### src/rtl/hex_disp_pkg.sv
// ---------------------------------------------------------------------------
// | Module      : hex_disp_pkg                                              |
// | Description : Shared constants for the multi-digit hex display bank:    |
// |               blank pattern, active-low 7-seg lookup table, and the     |
// |               decoder state encoding.                                   |
// | Revision    : 1.0 - initial release                                     |
// ---------------------------------------------------------------------------
`default_nettype none

package hex_disp_pkg;

  // All segments off (active-low outputs).
  localparam logic [6:0] SEG_BLANK = 7'h7F;

  // Hex digit -> segments g..a, 0 = lit.
  localparam logic [6:0] SEG_LUT [16] = '{
    7'h40, 7'h79, 7'h24, 7'h30, 7'h19, 7'h12, 7'h02, 7'h78,
    7'h00, 7'h10, 7'h08, 7'h03, 7'h46, 7'h21, 7'h06, 7'h0E
  };

  typedef enum logic [0:0] {
    IDLE   = 1'b0,
    DECODE = 1'b1
  } state_t;

endpackage

`default_nettype wire

### src/rtl/hex_display_bank_if.sv
// ---------------------------------------------------------------------------
// | Module      : hex_display_bank_if                                       |
// | Description : valid/ready input bus carrying a packed NUM_DIGITS x 4-bit|
// |               value into the hex display bank.                          |
// | Revision    : 1.0 - initial release                                     |
// ---------------------------------------------------------------------------
`default_nettype none

interface hex_display_bank_if #(
  parameter int NUM_DIGITS = 6
);
  logic [4*NUM_DIGITS-1:0] in_data;
  logic                    in_valid;
  logic                    in_ready;

  modport master (output in_data, output in_valid, input  in_ready);
  modport slave  (input  in_data, input  in_valid, output in_ready);
endinterface

`default_nettype wire

### src/rtl/hex_seg_lut.sv
// ---------------------------------------------------------------------------
// | Module      : hex_seg_lut                                               |
// | Description : Combinational 4-bit hex digit to active-low 7-segment     |
// |               pattern (bit6..0 = g..a).                                 |
// | Revision    : 1.0 - initial release                                     |
// ---------------------------------------------------------------------------
`default_nettype none

module hex_seg_lut
  import hex_disp_pkg::*;
(
  input  logic [3:0] digit,
  output logic [6:0] seg
);

  assign seg = SEG_LUT[digit];

endmodule

`default_nettype wire

### src/rtl/hex_display_bank.sv
// ---------------------------------------------------------------------------
// | Module      : hex_display_bank                                          |
// | Description : Accepts a NUM_DIGITS hex value over valid/ready, decodes  |
// |               one digit per clock into a shadow buffer, then commits    |
// |               all digits at once to active-low 7-seg outputs, with an   |
// |               optional blink mask.                                      |
// | Options     : HEX_DISP_LZB_EN - leading-zero blanking at commit         |
// | Revision    : 1.0 - initial release                                     |
// ---------------------------------------------------------------------------
`default_nettype none

module hex_display_bank
  import hex_disp_pkg::*;
#(
  parameter int NUM_DIGITS = 6,
  parameter int BLINK_DIV  = 2**24
) (
  input  logic                    clk,
  input  logic                    rst_n,
  hex_display_bank_if.slave       bus,
  input  logic                    blink_en,
  output logic [7*NUM_DIGITS-1:0] hex_out,
  output logic                    done
);

  localparam int IW = (NUM_DIGITS > 1) ? $clog2(NUM_DIGITS) : 1;
  localparam int CW = (BLINK_DIV  > 1) ? $clog2(BLINK_DIV)  : 1;

  state_t                  state_q, state_d;
  logic                    accept, commit;
  logic                    ready_q;
  logic                    done_q;
  logic [4*NUM_DIGITS-1:0] data_q;
  logic [IW-1:0]           idx_q;
  logic [3:0]              cur_digit;
  logic [6:0]              lut_seg;
  logic [6:0]              shadow_q [NUM_DIGITS];
  logic [7*NUM_DIGITS-1:0] seg_q, seg_d;
  logic [7*NUM_DIGITS-1:0] hex_q;
  logic [NUM_DIGITS-1:0]   keep;
  logic [CW-1:0]           blink_cnt_q;
  logic                    phase_off_q;

  assign cur_digit = data_q[4*int'(idx_q) +: 4];

  hex_seg_lut u_lut (
    .digit (cur_digit),
    .seg   (lut_seg)
  );

  // State register.
  always_ff @(posedge clk or negedge rst_n) begin
    if (!rst_n) state_q <= IDLE;
    else        state_q <= state_d;
  end

  // Next-state: accept in IDLE, commit on the last digit of DECODE.
  always_comb begin
    state_d = state_q;
    accept  = 1'b0;
    commit  = 1'b0;
    case (state_q)
      IDLE: begin
        if (ready_q && bus.in_valid) begin
          accept  = 1'b1;
          state_d = DECODE;
        end
      end
      DECODE: begin
        if (idx_q == IW'(NUM_DIGITS - 1)) begin
          commit  = 1'b1;
          state_d = IDLE;
        end
      end
      default: state_d = IDLE;
    endcase
  end

  // Ready is registered so it stays low through reset and rises one edge later.
  always_ff @(posedge clk or negedge rst_n) begin
    if (!rst_n) begin
      ready_q <= 1'b0;
      done_q  <= 1'b0;
    end else begin
      ready_q <= (state_d == IDLE);
      done_q  <= commit;
    end
  end

  // Input latch, digit index and shadow buffer fill.
  always_ff @(posedge clk or negedge rst_n) begin
    if (!rst_n) begin
      data_q <= '0;
      idx_q  <= '0;
      for (int i = 0; i < NUM_DIGITS; i++) shadow_q[i] <= SEG_BLANK;
    end else if (accept) begin
      data_q <= bus.in_data;
      idx_q  <= '0;
    end else if (state_q == DECODE) begin
      shadow_q[idx_q] <= lut_seg;
      idx_q           <= commit ? '0 : idx_q + 1'b1;
    end
  end

  // Which digits remain visible at commit (leading zeros optionally blanked).
`ifdef HEX_DISP_LZB_EN
  logic seen_nz;
  always_comb begin
    keep    = '1;
    seen_nz = 1'b0;
    for (int i = NUM_DIGITS - 1; i > 0; i--) begin
      seen_nz = seen_nz | (data_q[4*i +: 4] != 4'h0);
      keep[i] = seen_nz;
    end
  end
`else
  always_comb begin
    keep = '1;
  end
`endif

  // Next segment image: the last digit comes straight from the LUT so the
  // whole value lands in one edge.
  always_comb begin
    seg_d = seg_q;
    if (commit) begin
      for (int i = 0; i < NUM_DIGITS; i++) begin
        if (!keep[i])                seg_d[7*i +: 7] = SEG_BLANK;
        else if (IW'(i) == idx_q)    seg_d[7*i +: 7] = lut_seg;
        else                         seg_d[7*i +: 7] = shadow_q[i];
      end
    end
  end

  // Committed segment register and masked, registered display output.
  always_ff @(posedge clk or negedge rst_n) begin
    if (!rst_n) begin
      seg_q <= {NUM_DIGITS{SEG_BLANK}};
      hex_q <= {NUM_DIGITS{SEG_BLANK}};
    end else begin
      seg_q <= seg_d;
      hex_q <= (blink_en && phase_off_q) ? {NUM_DIGITS{SEG_BLANK}} : seg_d;
    end
  end

  // Free-running blink timer; phase flips each time the counter wraps.
  always_ff @(posedge clk or negedge rst_n) begin
    if (!rst_n) begin
      blink_cnt_q <= '0;
      phase_off_q <= 1'b0;
    end else if (blink_cnt_q == CW'(BLINK_DIV - 1)) begin
      blink_cnt_q <= '0;
      phase_off_q <= ~phase_off_q;
    end else begin
      blink_cnt_q <= blink_cnt_q + 1'b1;
    end
  end

  assign bus.in_ready = ready_q;
  assign hex_out      = hex_q;
  assign done         = done_q;

endmodule

`default_nettype wire
### src/flat_wrapper.sv
// flat-port wrapper written by rule: the top's interface ports become plain ports
module hex_display_bank_flat import hex_disp_pkg::*;
#(
  parameter int NUM_DIGITS = 6,
  parameter int BLINK_DIV  = 2**24
)
  (clk, rst_n, blink_en, hex_out, done, bus_in_data, bus_in_valid, bus_in_ready);
  hex_display_bank_if #(.NUM_DIGITS(NUM_DIGITS)) bus_i ();
  input  logic clk;
  input  logic rst_n;
  input  logic blink_en;
  output logic [7*NUM_DIGITS-1:0] hex_out;
  output logic done;
  input wire logic [$bits(bus_i.in_data)-1:0] bus_in_data;
  input wire logic [$bits(bus_i.in_valid)-1:0] bus_in_valid;
  output wire logic [$bits(bus_i.in_ready)-1:0] bus_in_ready;
  assign bus_i.in_data = bus_in_data;
  assign bus_i.in_valid = bus_in_valid;
  assign bus_in_ready = bus_i.in_ready;
  hex_display_bank #(.NUM_DIGITS(NUM_DIGITS), .BLINK_DIV(BLINK_DIV)) u_core (.clk(clk), .rst_n(rst_n), .bus(bus_i), .blink_en(blink_en), .hex_out(hex_out), .done(done));
endmodule
### config.mk
export PLATFORM = asap7
export DESIGN_NAME = hex_display_bank_flat
export DESIGN_NICKNAME = d
export VERILOG_FILES = /design/src/rtl/hex_disp_pkg.sv /design/src/rtl/hex_display_bank_if.sv /design/src/rtl/hex_seg_lut.sv /design/src/rtl/hex_display_bank.sv /design/src/flat_wrapper.sv
export SDC_FILE = /design/constraint.sdc
export NUM_CORES = 1
export LEC_CHECK = 0
export BUFFER_PORTS_ARGS = -buffer_cell BUFx2_ASAP7_75t_R
export CORE_MARGIN = 3
export CORE_UTILIZATION = 40
export CORNER = WC
export CTS_CLUSTER_DIAMETER = 10
export DETAILED_ROUTE_END_ITERATION = 7
export SETUP_SLACK_MARGIN = 30.0
export SLEW_MARGIN = 20
export SYNTH_ARGS = -nofsm -noshare
export SYNTH_HDL_FRONTEND = slang
export SYNTH_SLANG_ARGS = --single-unit
### constraint.sdc
# times in ps, capacitances in fF
create_clock -name clk -period 720 [get_ports clk]
set_input_delay 108 -clock clk [delete_from_list [all_inputs] [get_ports clk]]
set_output_delay 108 -clock clk [all_outputs]
set_load 1 [all_outputs]
### asap7_excerpts/config.mk
# From asap7/config.mk (excerpt)
# A value set with ?= is a default, which the design's own settings replace.
export DONT_USE_CELLS          = *x1p*_ASAP7* *xp*_ASAP7*
export DONT_USE_CELLS          += SDF* ICG*
export PLACE_DENSITY ?= 0.60
export MIN_ROUTING_LAYER       ?= M2
export MIN_CLK_ROUTING_LAYER   ?= M4
export MAX_ROUTING_LAYER       ?= M7
### asap7_excerpts/tech.lef
# From asap7/lef/asap7_tech_1x_201209.lef (excerpt)
LAYER M2
  TYPE ROUTING ;
  DIRECTION HORIZONTAL ;
  WIDTH 0.018 ;
  PITCH 0.045 0.036 ;
END M2
LAYER M3
  TYPE ROUTING ;
  DIRECTION VERTICAL ;
  PITCH 0.036 ;
  WIDTH 0.018 ;
END M3
LAYER M4
  TYPE ROUTING ;
  DIRECTION HORIZONTAL ;
  PITCH 0.048 ;
  WIDTH 0.024 ;
END M4
LAYER M5
  TYPE ROUTING ;
  DIRECTION VERTICAL ;
  PITCH 0.048 ;
  WIDTH 0.024 ;
END M5
LAYER M6
  TYPE ROUTING ;
  DIRECTION HORIZONTAL ;
  PITCH 0.064 ;
  WIDTH 0.032 ;
END M6
LAYER M7
  TYPE ROUTING ;
  DIRECTION VERTICAL ;
  PITCH 0.064 ;
  WIDTH 0.032 ;
  TYPE ROUTING ;
  DIRECTION VERTICAL ;
END M7
# From asap7/lef/asap7sc7p5t_28_R_1x_220121a.lef (excerpt)
SITE asap7sc7p5t
  CLASS CORE ;
  SIZE 0.054 BY 0.270 ;
END asap7sc7p5t
### asap7_excerpts/setRC.tcl
# From asap7/setRC.tcl (excerpt)
# kohm/um and fF/um, for estimates until the routed wires are extracted.
set_layer_rc -layer M2 -resistance 4.62311E-02 -capacitance 1.84542E-01
set_layer_rc -layer M3 -resistance 3.63251E-02 -capacitance 1.53955E-01
set_layer_rc -layer M4 -resistance 2.03083E-02 -capacitance 1.89434E-01
set_layer_rc -layer M5 -resistance 1.93005E-02 -capacitance 1.71593E-01
set_layer_rc -layer M6 -resistance 1.18619E-02 -capacitance 1.76146E-01
set_layer_rc -layer M7 -resistance 1.25311E-02 -capacitance 1.47030E-01
set_wire_rc -signal -resistance 3.23151E-02 -capacitance 1.73323E-01
set_wire_rc -clock -resistance 5.13971E-02 -capacitance 1.44549E-01
### asap7_excerpts/cells.lib
/* Excerpt of the cell library that the flow read, with its values unchanged. It holds, for a
   selection of cell families, the type with the most instances after synthesis of the first run. It
   also covers part of the worst setup path after synthesis of the first run. Some of that path's
   arcs have their delay table, in full. Where several tables fit an arc's edges, the slowest sets
   its delay; tables that set no delay on this path are left out. The other tables are samples, cut
   to their first index points. Units and nominal conditions, the same in each file, are given once.
   Other cells, attributes and tables are omitted. */
/* asap7/lib/NLDM/asap7sc7p5t_INVBUF_RVT_SS_nldm_220122.lib.gz */
library (asap7sc7p5t_INVBUF_RVT_SS_nldm_211120) {
  delay_model : table_lookup;
  capacitive_load_unit (1,ff);
  leakage_power_unit : "1pW";
  time_unit : "1ps";
  voltage_unit : "1V";
  nom_temperature : 100;
  nom_voltage : 0.63;
  operating_conditions (PVT_0P63V_100C) {
    process : 1;
    temperature : 100;
    voltage : 0.63;
  }
  cell (INVx1_ASAP7_75t_R) {
    area : 0.04374;
    leakage_power () {
      value : 707.158;
    }
    pin (Y) {
      direction : output;
      function : "!A";
    }
    pin (A) {
      direction : input;
      capacitance : 0.578766;
    }
  }
}
/* asap7/lib/NLDM/asap7sc7p5t_SEQ_RVT_SS_nldm_220123.lib */
library (asap7sc7p5t_SEQ_RVT_SS_nldm_220123) {
  lu_table_template (delay_template_7x7) {
    variable_1 : input_net_transition;
    variable_2 : total_output_net_capacitance;
  }
  power_lut_template (passive_power_template_7x1) {
    variable_1 : input_transition_time;
  }
  cell (DFFASRHQNx1_ASAP7_75t_R) {
    area : 0.37908;
    leakage_power () {
      value : 4004.39;
    }
    pin (QN) {
      direction : output;
      function : "IQN";
      timing () {
        related_pin : "CLK";
        timing_sense : non_unate;
        timing_type : rising_edge;
        cell_fall (delay_template_7x7) {
          index_1 ("5, 10, 20, 40, 80, 160, 320");
          index_2 ("0.72, 1.44, 2.88, 5.76, 11.52, 23.04, 46.08");
          values ( \
            "80.3453, 89.6984, 103.894, 124.444, 157.11, 215.258, 327.35", \
            "82.1774, 91.5516, 105.75, 126.286, 158.988, 217.08, 329.112", \
            "85.879, 95.2297, 109.433, 129.978, 162.66, 220.817, 332.963", \
            "92.7843, 102.134, 116.347, 136.878, 169.595, 227.733, 339.94", \
            "103.8, 113.186, 127.4, 147.952, 180.674, 238.76, 350.848", \
            "119.48, 128.851, 143.06, 163.615, 196.357, 254.443, 366.515", \
            "141.763, 151.05, 165.217, 185.76, 218.484, 276.574, 388.898" \
          );
        }
      }
    }
    pin (CLK) {
      direction : input;
      capacitance : 0.433982;
      internal_power () {
        when : "(!D * !RESETN * !SETN * !QN)";
        rise_power (passive_power_template_7x1) {
          index_1 ("5, 10");
          values ( \
            "0.212268, 0.210696" \
          );
        }
      }
    }
    pin (D) {
      direction : input;
      capacitance : 0.527811;
    }
    pin (RESETN) {
      direction : input;
      capacitance : 0.704025;
    }
    pin (SETN) {
      direction : input;
      capacitance : 1.02641;
    }
    ff (IQN,IQNN) {
      clear : "!SETN";
      clocked_on : "CLK";
      next_state : "!D";
      preset : "!RESETN";
    }
  }
}
/* asap7/lib/NLDM/asap7sc7p5t_SIMPLE_RVT_SS_nldm_211120.lib.gz */
library (asap7sc7p5t_SIMPLE_RVT_SS_nldm_211120) {
  lu_table_template (delay_template_7x7_x1) {
    variable_1 : input_net_transition;
    variable_2 : total_output_net_capacitance;
  }
  cell (AND2x2_ASAP7_75t_R) {
    area : 0.08748;
    leakage_power () {
      value : 2258.46;
    }
    pin (Y) {
      direction : output;
      function : "(A * B)";
    }
    pin (A) {
      direction : input;
      capacitance : 0.447496;
    }
    pin (B) {
      direction : input;
      capacitance : 0.490388;
    }
  }
  cell (NAND2x1_ASAP7_75t_R) {
    area : 0.08748;
    leakage_power () {
      value : 1019.9;
    }
    pin (Y) {
      direction : output;
      function : "(!A) + (!B)";
    }
    pin (A) {
      direction : input;
      capacitance : 0.924899;
    }
    pin (B) {
      direction : input;
      capacitance : 0.924444;
    }
  }
  cell (OR4x2_ASAP7_75t_R) {
    area : 0.11664;
    pin (Y) {
      direction : output;
      function : "(A) + (B) + (C) + (D)";
      timing () {
        related_pin : "D";
        timing_sense : positive_unate;
        timing_type : combinational;
        cell_fall (delay_template_7x7_x1) {
          index_1 ("5, 10, 20, 40, 80, 160, 320");
          index_2 ("1.44, 2.88, 5.76, 11.52, 23.04, 46.08, 92.16");
          values ( \
            "70.5259, 77.8506, 89.2676, 107.513, 138.646, 196.031, 308.098", \
            "71.624, 78.9648, 90.3774, 108.695, 139.78, 197.124, 309.219", \
            "73.4772, 80.8113, 92.2387, 110.545, 141.662, 198.991, 311.07", \
            "76.6052, 83.9316, 95.3649, 113.635, 144.793, 202.13, 314.197", \
            "82.3761, 89.707, 101.082, 119.359, 150.543, 207.926, 319.977", \
            "90.5438, 98.1968, 110.003, 128.735, 160.209, 217.711, 329.719", \
            "102.34, 110.359, 122.743, 142.37, 174.654, 232.854, 345.118" \
          );
        }
      }
    }
    pin (A) {
      direction : input;
      capacitance : 0.552405;
    }
    pin (B) {
      direction : input;
      capacitance : 0.507768;
    }
    pin (C) {
      direction : input;
      capacitance : 0.505396;
    }
    pin (D) {
      direction : input;
      capacitance : 0.523285;
    }
  }
  cell (XOR2x2_ASAP7_75t_R) {
    area : 0.16038;
    pin (Y) {
      direction : output;
      function : "(A * !B) + (!A * B)";
      timing () {
        related_pin : "B";
        timing_sense : negative_unate;
        timing_type : combinational;
        when : "A";
        cell_rise (delay_template_7x7_x1) {
          index_1 ("5, 10, 20, 40, 80, 160, 320");
          index_2 ("1.44, 2.88, 5.76, 11.52, 23.04, 46.08, 92.16");
          values ( \
            "48.0497, 54.0224, 64.3337, 83.3886, 120.534, 194.388, 341.919", \
            "49.7618, 55.7399, 66.0487, 85.1053, 122.241, 196.098, 343.629", \
            "53.2917, 59.2748, 69.5745, 88.6406, 125.774, 199.636, 347.158", \
            "59.9333, 65.8999, 76.2168, 95.2754, 132.416, 206.286, 353.81", \
            "69.838, 75.7896, 86.1243, 105.15, 142.285, 216.159, 363.678", \
            "83.8464, 89.8655, 100.182, 119.226, 156.364, 230.307, 377.755", \
            "102.934, 108.948, 119.326, 138.453, 175.631, 249.431, 397.015" \
          );
        }
      }
    }
    pin (A) {
      direction : input;
      capacitance : 0.847255;
    }
    pin (B) {
      direction : input;
      capacitance : 0.901156;
    }
  }
}
# Cells and area after synthesis of the first run, for the excerpt's cell types
[synth_cell_usage] cell="DFFASRHQNx1" n=174 total_area_um2=65.960
[synth_cell_usage] cell="INVx1" n=71 total_area_um2=3.106
[synth_cell_usage] cell="AND2x2" n=60 total_area_um2=5.249
[synth_cell_usage] cell="NAND2x1" n=58 total_area_um2=5.074
[synth_cell_usage] cell="XOR2x2" n=15 total_area_um2=2.406
[synth_cell_usage] cell="OR4x2" n=4 total_area_um2=0.467
[synth_cell_usage] cell="other types (30)" n=321 total_area_um2=33.826
[synth_cell_usage] cell="total" n=703 total_area_um2=116.086

# Slew, load and delay along the worst setup path after synthesis of the first run
# OpenSTA, ideal clock, no wires.
[synth_path_start] kind="reg-to-reg" launch_clk_at_ps=0.0
[synth_path_arcs] cell="DFFASRHQNx1" pins="CLK -> QN" edge_in_out="rise -> fall" in_slew_ps=0.0 output_load_fF=3.27 cell_delay_ps=104.8
[synth_path_arcs] cell="OR5x2" pins="E -> Y" edge_in_out="fall -> fall" in_slew_ps=63.8 output_load_fF=2.78 cell_delay_ps=103.5
[synth_path_arcs] cell="OR4x2" pins="C -> Y" edge_in_out="fall -> fall" in_slew_ps=40.8 output_load_fF=2.78 cell_delay_ps=82.8
[synth_path_arcs] cell="OR4x2" pins="C -> Y" edge_in_out="fall -> fall" in_slew_ps=35.7 output_load_fF=4.18 cell_delay_ps=87.6
[synth_path_arcs] cell="OR4x2" pins="D -> Y" edge_in_out="fall -> fall" in_slew_ps=43.0 output_load_fF=2.80 cell_delay_ps=84.0
[synth_path_arcs] cell="OR3x1" pins="C -> Y" edge_in_out="fall -> fall" in_slew_ps=35.7 output_load_fF=1.38 cell_delay_ps=54.3
[synth_path_arcs] cell="XOR2x2" pins="B -> Y" edge_in_out="fall -> rise" in_slew_ps=26.4 output_load_fF=0.53 cell_delay_ps=51.6
[synth_path_end] arrival_ps=568.7 t_required_ps=685.8 slack_ps=117.1

==> results of run 1 <==
[layout make-up]
class / count / area [um^2] / share of cell area, %
sequential: 174 / 66.0 / 48.0
multi-input combinational: 416 / 44.0 / 32.0
tie: 174 / 7.61 / 5.53
timing repair buffer: 86 / 7.10 / 5.16
tap: 124 / 3.62 / 2.63
clock buffer: 18 / 3.57 / 2.60
inverter: 71 / 3.13 / 2.28
clock inverter: 14 / 2.54 / 1.84
[logic make-up (layout without fill, tap and decap cells)]
family / Yosys count / in the layout / share of synthesized area, %
buffers and inverters: 112 / 189 / 5.25
XOR/XNOR: 16 / 16 / 2.22
other: 1 / 174 / 0.0377
flip-flops: 174 / 174 / 56.8
AO/OA/AOI/OAI: 161 / 161 / 17.2
AND/OR/NAND/NOR: 239 / 239 / 18.5
[state kept, by name, summed over array words and instances (netlist names)]
signal               cells
u_core.hex_out          42
u_core.seg_q            42
u_core.shadow_q         35
u_core.blink_cnt_q      24
u_core.data_q           24
u_core.idx_q             3
u_core.bus.in_ready      1
u_core.done              1
u_core.phase_off_q       1
u_core.state_q           1
[critical path, stage by stage (launching register included)]
cell,delay [ps]
DFFASRHQNx1,118
OR5x2,106
OR4x2,85
OR4x2,90
OR4x2,86
OR3x1,56
XOR2x2,53
[cell usage in the layout (no fill, tap or decap), types with 3 or more instances in the layout]
| cell type | count |
|---|---|
| OA21x2 | 23 |
| NOR2x1 | 16 |
| OR4x2 | 4 |
| OR2x2 | 43 |
| OA211x2 | 14 |
| INVx1 | 69 |
| AND3x1 | 17 |
| NAND2x1 | 58 |
| CKINVDCx6p67 | 3 |
| OA31x2 | 16 |
| BUFx10 | 18 |
| OR4x1 | 8 |
| OAI21x1 | 12 |
| AOI21x1 | 45 |
| INVx6 | 3 |
| XOR2x2 | 15 |
| AND4x1 | 5 |
| DFFASRHQNx1 | 174 |
| AND2x2 | 60 |
| OR3x1 | 23 |
| TIEHIx1 | 174 |
| AO221x1 | 3 |
| BUFx2 | 77 |
| AO21x1 | 33 |
| INVx3 | 3 |
| AO32x1 | 3 |
[per-stage QoR]
step           setup slack, ps  hold WS (ps)  utilization, %  power [mW]  std cells
6_report                  99.6          9.19            48.3        1.05       1077
3_5_place_dp              98.0          79.3            45.8       0.877       1040
4_1_cts                   98.8          2.00            48.0        1.06       1073
5_1_grt                   88.9         0.550            48.3        1.10       1077
2_1_floorplan              117          65.2               -       0.795        876
3_3_place_gp               105          79.0            45.8       0.874       1040
[repair_timing]
| item | 4_1_cts | 5_1_grt |
|---|---|---|
| endpoints found under the setup margin | 0 | 0 |
| hold endpoints to repair | 9 | 0 |
| hold buffers | 1 | 0 |
[power by group]
part           internal (mW)  switching [mW]  leakage [nW]
Clock                 0.0918          0.0933          99.7
Sequential             0.360          0.0517           427
Combinational          0.218           0.238           700
Total                  0.669           0.383          1230
[worst max path at each step]
stage	from	to	slack (ps)
2_1_floorplan	u_core.blink_cnt_q[0]	u_core.blink_cnt_q[23]	117
4_1_cts	u_core.blink_cnt_q[0]	u_core.blink_cnt_q[23]	99
3_3_place_gp	u_core.blink_cnt_q[0]	u_core.blink_cnt_q[23]	105
3_5_place_dp	u_core.blink_cnt_q[0]	u_core.blink_cnt_q[23]	98
5_1_grt	u_core.blink_cnt_q[0]	u_core.blink_cnt_q[23]	89
6_report	u_core.blink_cnt_q[0]	u_core.blink_cnt_q[23]	100
[per-layer routing]
layer,global-route usage (%),up-vias
M1,-,2614
M2,11.5,3924
M3,9.00,242
M4,2.11,46
M5,1.02,0
M6,0,0
M7,0,-
==> run summary, run 1 <==
status = finished, final reports clean
DR vias = 6826
Fin. Hold Viols = 0
TNS Setup = 0 ps
global placement routability congestion = 0.520
number of global-route vias before repair = 6101
final global-route overflow total = 0
DRT iter0 DRCs = 171
die width = 23.0 um
vias per std cell = 6.34
Worst-Skew Late Latency = 126 ps
Core Footprint = 285 um^2
dominant cell type by area after synthesis = DFFASRHQNx1
IO Port Bufs = 71
WL final = 2090 um
reg2reg end = u_core.blink_cnt_q[23]
post-detail-place hpwl = 1490 um
RR Startpoint = u_core.blink_cnt_q[0]
Crit path arrival time = 719 ps
placed cell area = 130 um^2
Final min period = 620 ps
Ports = 72
CTS tree = built
Slew @ Worst Pin = 239 ps
Max-slew headroom = 25.3%
crit path max fanout = 6
Slew Limit Fails = 0
Ys Warns = 1
Max Root-Sink Buffers = 2
final worst-path cycle share = 86.2%
Top Metal Used = M5
pin count of the biggest net entering global routing = 57
Hold EP = u_core.data_q[15]
WS Path Type = reg2reg
flop-to-flop setup slack = 100 ps
CTS root buffer = BUFx4
Max Freq = 1610 MHz
die height = 23.0 um
postcts setup bufs = 0
MaxCap Viol Count = 0
startpoint types = flip-flop
n_diodes = 0
routed length per placed instance = 1.94 um
post-synth cell types = 36
Sink Count = 174
Worst setup EP type = flip-flop
Nets = 968
hold-critical path depth = 2
hold crit path type = in2reg
post-synth top area share = 56.8%
fraction of synthesis flops using an asynchronous set or reset pin = 100%
synthesized flop and latch total = 174
P_leak = 1230 nW
H-tree levels = 4
Pre-antenna DRT Iters = 4
M2 WL = 889 um
Antenna Violating Nets Remaining = 0
ys flop type = DFFASRHQNx1
die outline area = 531 um^2
M3 wire len = 995 um
Seq/Total Area, Yosys = 56.8%
Syn Area/Cell = 0.165 um^2
share of layout cells above drive strength 1 = 31.7%
Layout area overhead = 18.5%
most common library cells after synthesis = 174 x DFFASRHQNx1, 71 x INVx1, 60 x AND2x2
FF-to-FF path depth = 6
Synth Cell Area = 116 um^2
Fill cells = 1471
clock-pin slew on the worst setup and hold paths = 28 ps
PD cells = 7660 nW/um^2
endpoints failing setup = 0
Max VDD drop = 2.38 mV
min-delay src = bus_in_data[15]
Synth area leaders = DFFASRHQNx1 57%, AND2x2 4.5%, AOI21x1 4.5%, NAND2x1 4.4%, OR2x2 3.2%
Synth Instances = 703
initial cell density of the core = 40.8%
count leader, synth = DFFASRHQNx1
GRT Util Overall = 4.83%
CTS buffer count = 17
row count = 62
RSZ-0062 raised after global routing = no
DR WL M4 = 171 um
Clock Skews = 9.62 ps
Resize count post-CTS = 0
post-route design area = 138 um^2
critical path required time = 819 ps
DRC Markers = 0
first-pass GRT wire length = 3340 um
(Power assumes the default switching activity.)
==> inputs of run 2 (changes only) <==
==> constraint.sdc (replaced) <==
# times in ps, capacitances in fF
create_clock -name clk -period 720 [get_ports clk]
set_input_delay 36 -clock clk [delete_from_list [all_inputs] [get_ports clk]]
set_output_delay 36 -clock clk [all_outputs]
set_load 1 [all_outputs]
==> run 2 against run 1 <==
Clock power barely moved. Design area increased by 3.1%. Via count increased by 5.4%. Count of clock-buffer cells in the layout up 2. Clock skew down 0.31 ps. Utilization is 1.5 points higher. Maximum frequency is 1.1% lower. Die area is the same. Non-clock buffer count grew 65. Global-route usage up 0.18 points. Final cell count is 6.0% higher. Largest power group unchanged.
==> run summary, run 2 (synthesis results as in run 1) <==
DRC Markers = 0
Worst setup EP type = flip-flop
Final min period = 627 ps
Max VDD drop = 2.50 mV
Pre-antenna DRT Iters = 3
Fill cells = 1432
RSZ-0062 raised after global routing = no
Fin. Hold Viols = 0
Layout area overhead = 22.2%
Clock Skews = 9.31 ps
vias per std cell = 6.30
final global-route overflow total = 0
Final Util = 49.8%
PD cells = 7540 nW/um^2
Sink Count = 174
Critical-path top delay cell = DFFASRHQNx1
TNS Setup = 0 ps
die width = 23.0 um
Slew @ Worst Pin = 244 ps
sequential cell area = 66.0 um^2
P_leak = 1280 nW
global placement routability congestion = 0.520
GRT Util Overall = 5.02%
CP delay by family, top = simple AND/OR/NAND/NOR gates
DR vias = 7193
Antenna Violating Nets Remaining = 0
status = finished, final reports clean
postcts setup bufs = 0
Crit path arrival time = 718 ps
worst path cell trace = OR5x2, OR4x2, OR4x2, OR4x2, OR3x1, XOR2x2
die height = 23.0 um
final worst-path cycle share = 87.2%
first-pass GRT wire length = 3480 um
H-tree levels = 4
hold-fix buffers at CTS = 69
startpoint types = flip-flop
CTS tree = built
area of the multi-input gates = 44.0 um^2
IO Port Bufs = 71
CP most frequent cell = OR4x2
WL final = 2160 um
Max Root-Sink Buffers = 2
Nets = 1033
post-detail-place hpwl = 1490 um
CTS root buffer = BUFx4
row count = 62
initial cell density of the core = 40.8%
n_diodes = 0
routed length per placed instance = 1.89 um
crit-path max cell delay = 117 ps
pin count of the biggest net entering global routing = 72
CTS buffer count = 17
Ports = 72
worst path bufs/invs = 0
commonest cells after routing, fill and taps aside = 174 x DFFASRHQNx1, 174 x TIEHIx1, 144 x BUFx2, 69 x INVx1, 60 x AND2x2
Max Freq = 1590 MHz
Slew Limit Fails = 0
die outline area = 531 um^2
critical path required time = 810 ps
Setup WS pre-CTS = 98.7 ps
DRT iter0 DRCs = 150
share of layout cells above drive strength 1 = 36.1%
setup ws final = 92.5 ps
Worst-Skew Late Latency = 126 ps
MaxCap Viol Count = 0
clock-pin slew on the worst setup and hold paths = 27 ps
WS Path Type = reg2reg
Core Footprint = 285 um^2
crit path max fanout = 6
hold crit path type = in2reg
Max-slew headroom = 23.6%
endpoints failing setup = 0
number of global-route vias before repair = 6450
-- run 2: changes by cell type in the layout (fill, tap and decap cells not counted), sizes merged --
cell,delta
BUF,+67
CKINVDC,-2
-- run 2: through the flow --
| stage | total power, mW | std cells | hold slack, ps | area [um^2] |
|---|---|---|---|---|
| 2_1_floorplan | 0.795 | 876 | -6.84 | 124 |
| 3_3_place_gp | 0.877 | 1039 | 72.1 | 130 |
| 3_5_place_dp | 0.879 | 1039 | 72.5 | 130 |
| 4_1_cts | 1.08 | 1140 | 6.23 | 141 |
| 5_1_grt | 1.12 | 1142 | 5.17 | 142 |
| 6_report | 1.07 | 1142 | 10.4 | 142 |
-- run 2: metal layers --
| layer | global-route usage (%) | wire length (um) | vias up | share of wire (%) |
|---|---|---|---|---|
| M7 | 0 | 0 | - | 0 |
| M6 | 0 | 0 | 0 | 0 |
| M5 | 1.08 | 38 | 0 | 1.8 |
| M4 | 2.08 | 169 | 44 | 7.8 |
| M3 | 9.43 | 1040 | 296 | 48 |
| M2 | 11.9 | 914 | 4109 | 42 |
| M1 | - | - | 2744 | - |
-- run 2: final cells by class --
class                           instances  share of cell area, %
Inverter                               71                   2.21
Timing Repair Buffer                  151                   8.32
Clock buffer                           20                   2.71
Sequential cell                       174                   46.5
Tie cell                              174                   5.37
Clock inverter                         12                   1.31
Multi-Input combinational cell        416                   31.0
Tap cell                              124                   2.55
-- run 2: power by group --
group	switching, mW	total (mW)	internal [mW]
clock network	0.0899	0.185	0.0950
registers	0.0518	0.412	0.360
logic	0.243	0.472	0.229
-- run 2: path summary, 6_finish.rpt --
path,start,endpoint,slack [ps],cells after the start
setup / recovery,u_core.blink_cnt_q[0],u_core.blink_cnt_q[23],93,6
hold / removal,bus_in_valid,u_core.idx_q[0],10,5
setup reg to reg,u_core.blink_cnt_q[0],u_core.blink_cnt_q[23],93,6
hold reg to reg,u_core.seg_q[27],u_core.seg_q[27],78,1
max in group asynchronous,rst_n,u_core.hex_out[41],550,4
min in group asynchronous,rst_n,u_core.hex_out[2],12,4
-- run 2: worst min-delay path: stages --
cell and delay, ps:
BUFx2 20, BUFx2 25, INVx1 11, OA21x2 37
AO21x1 31
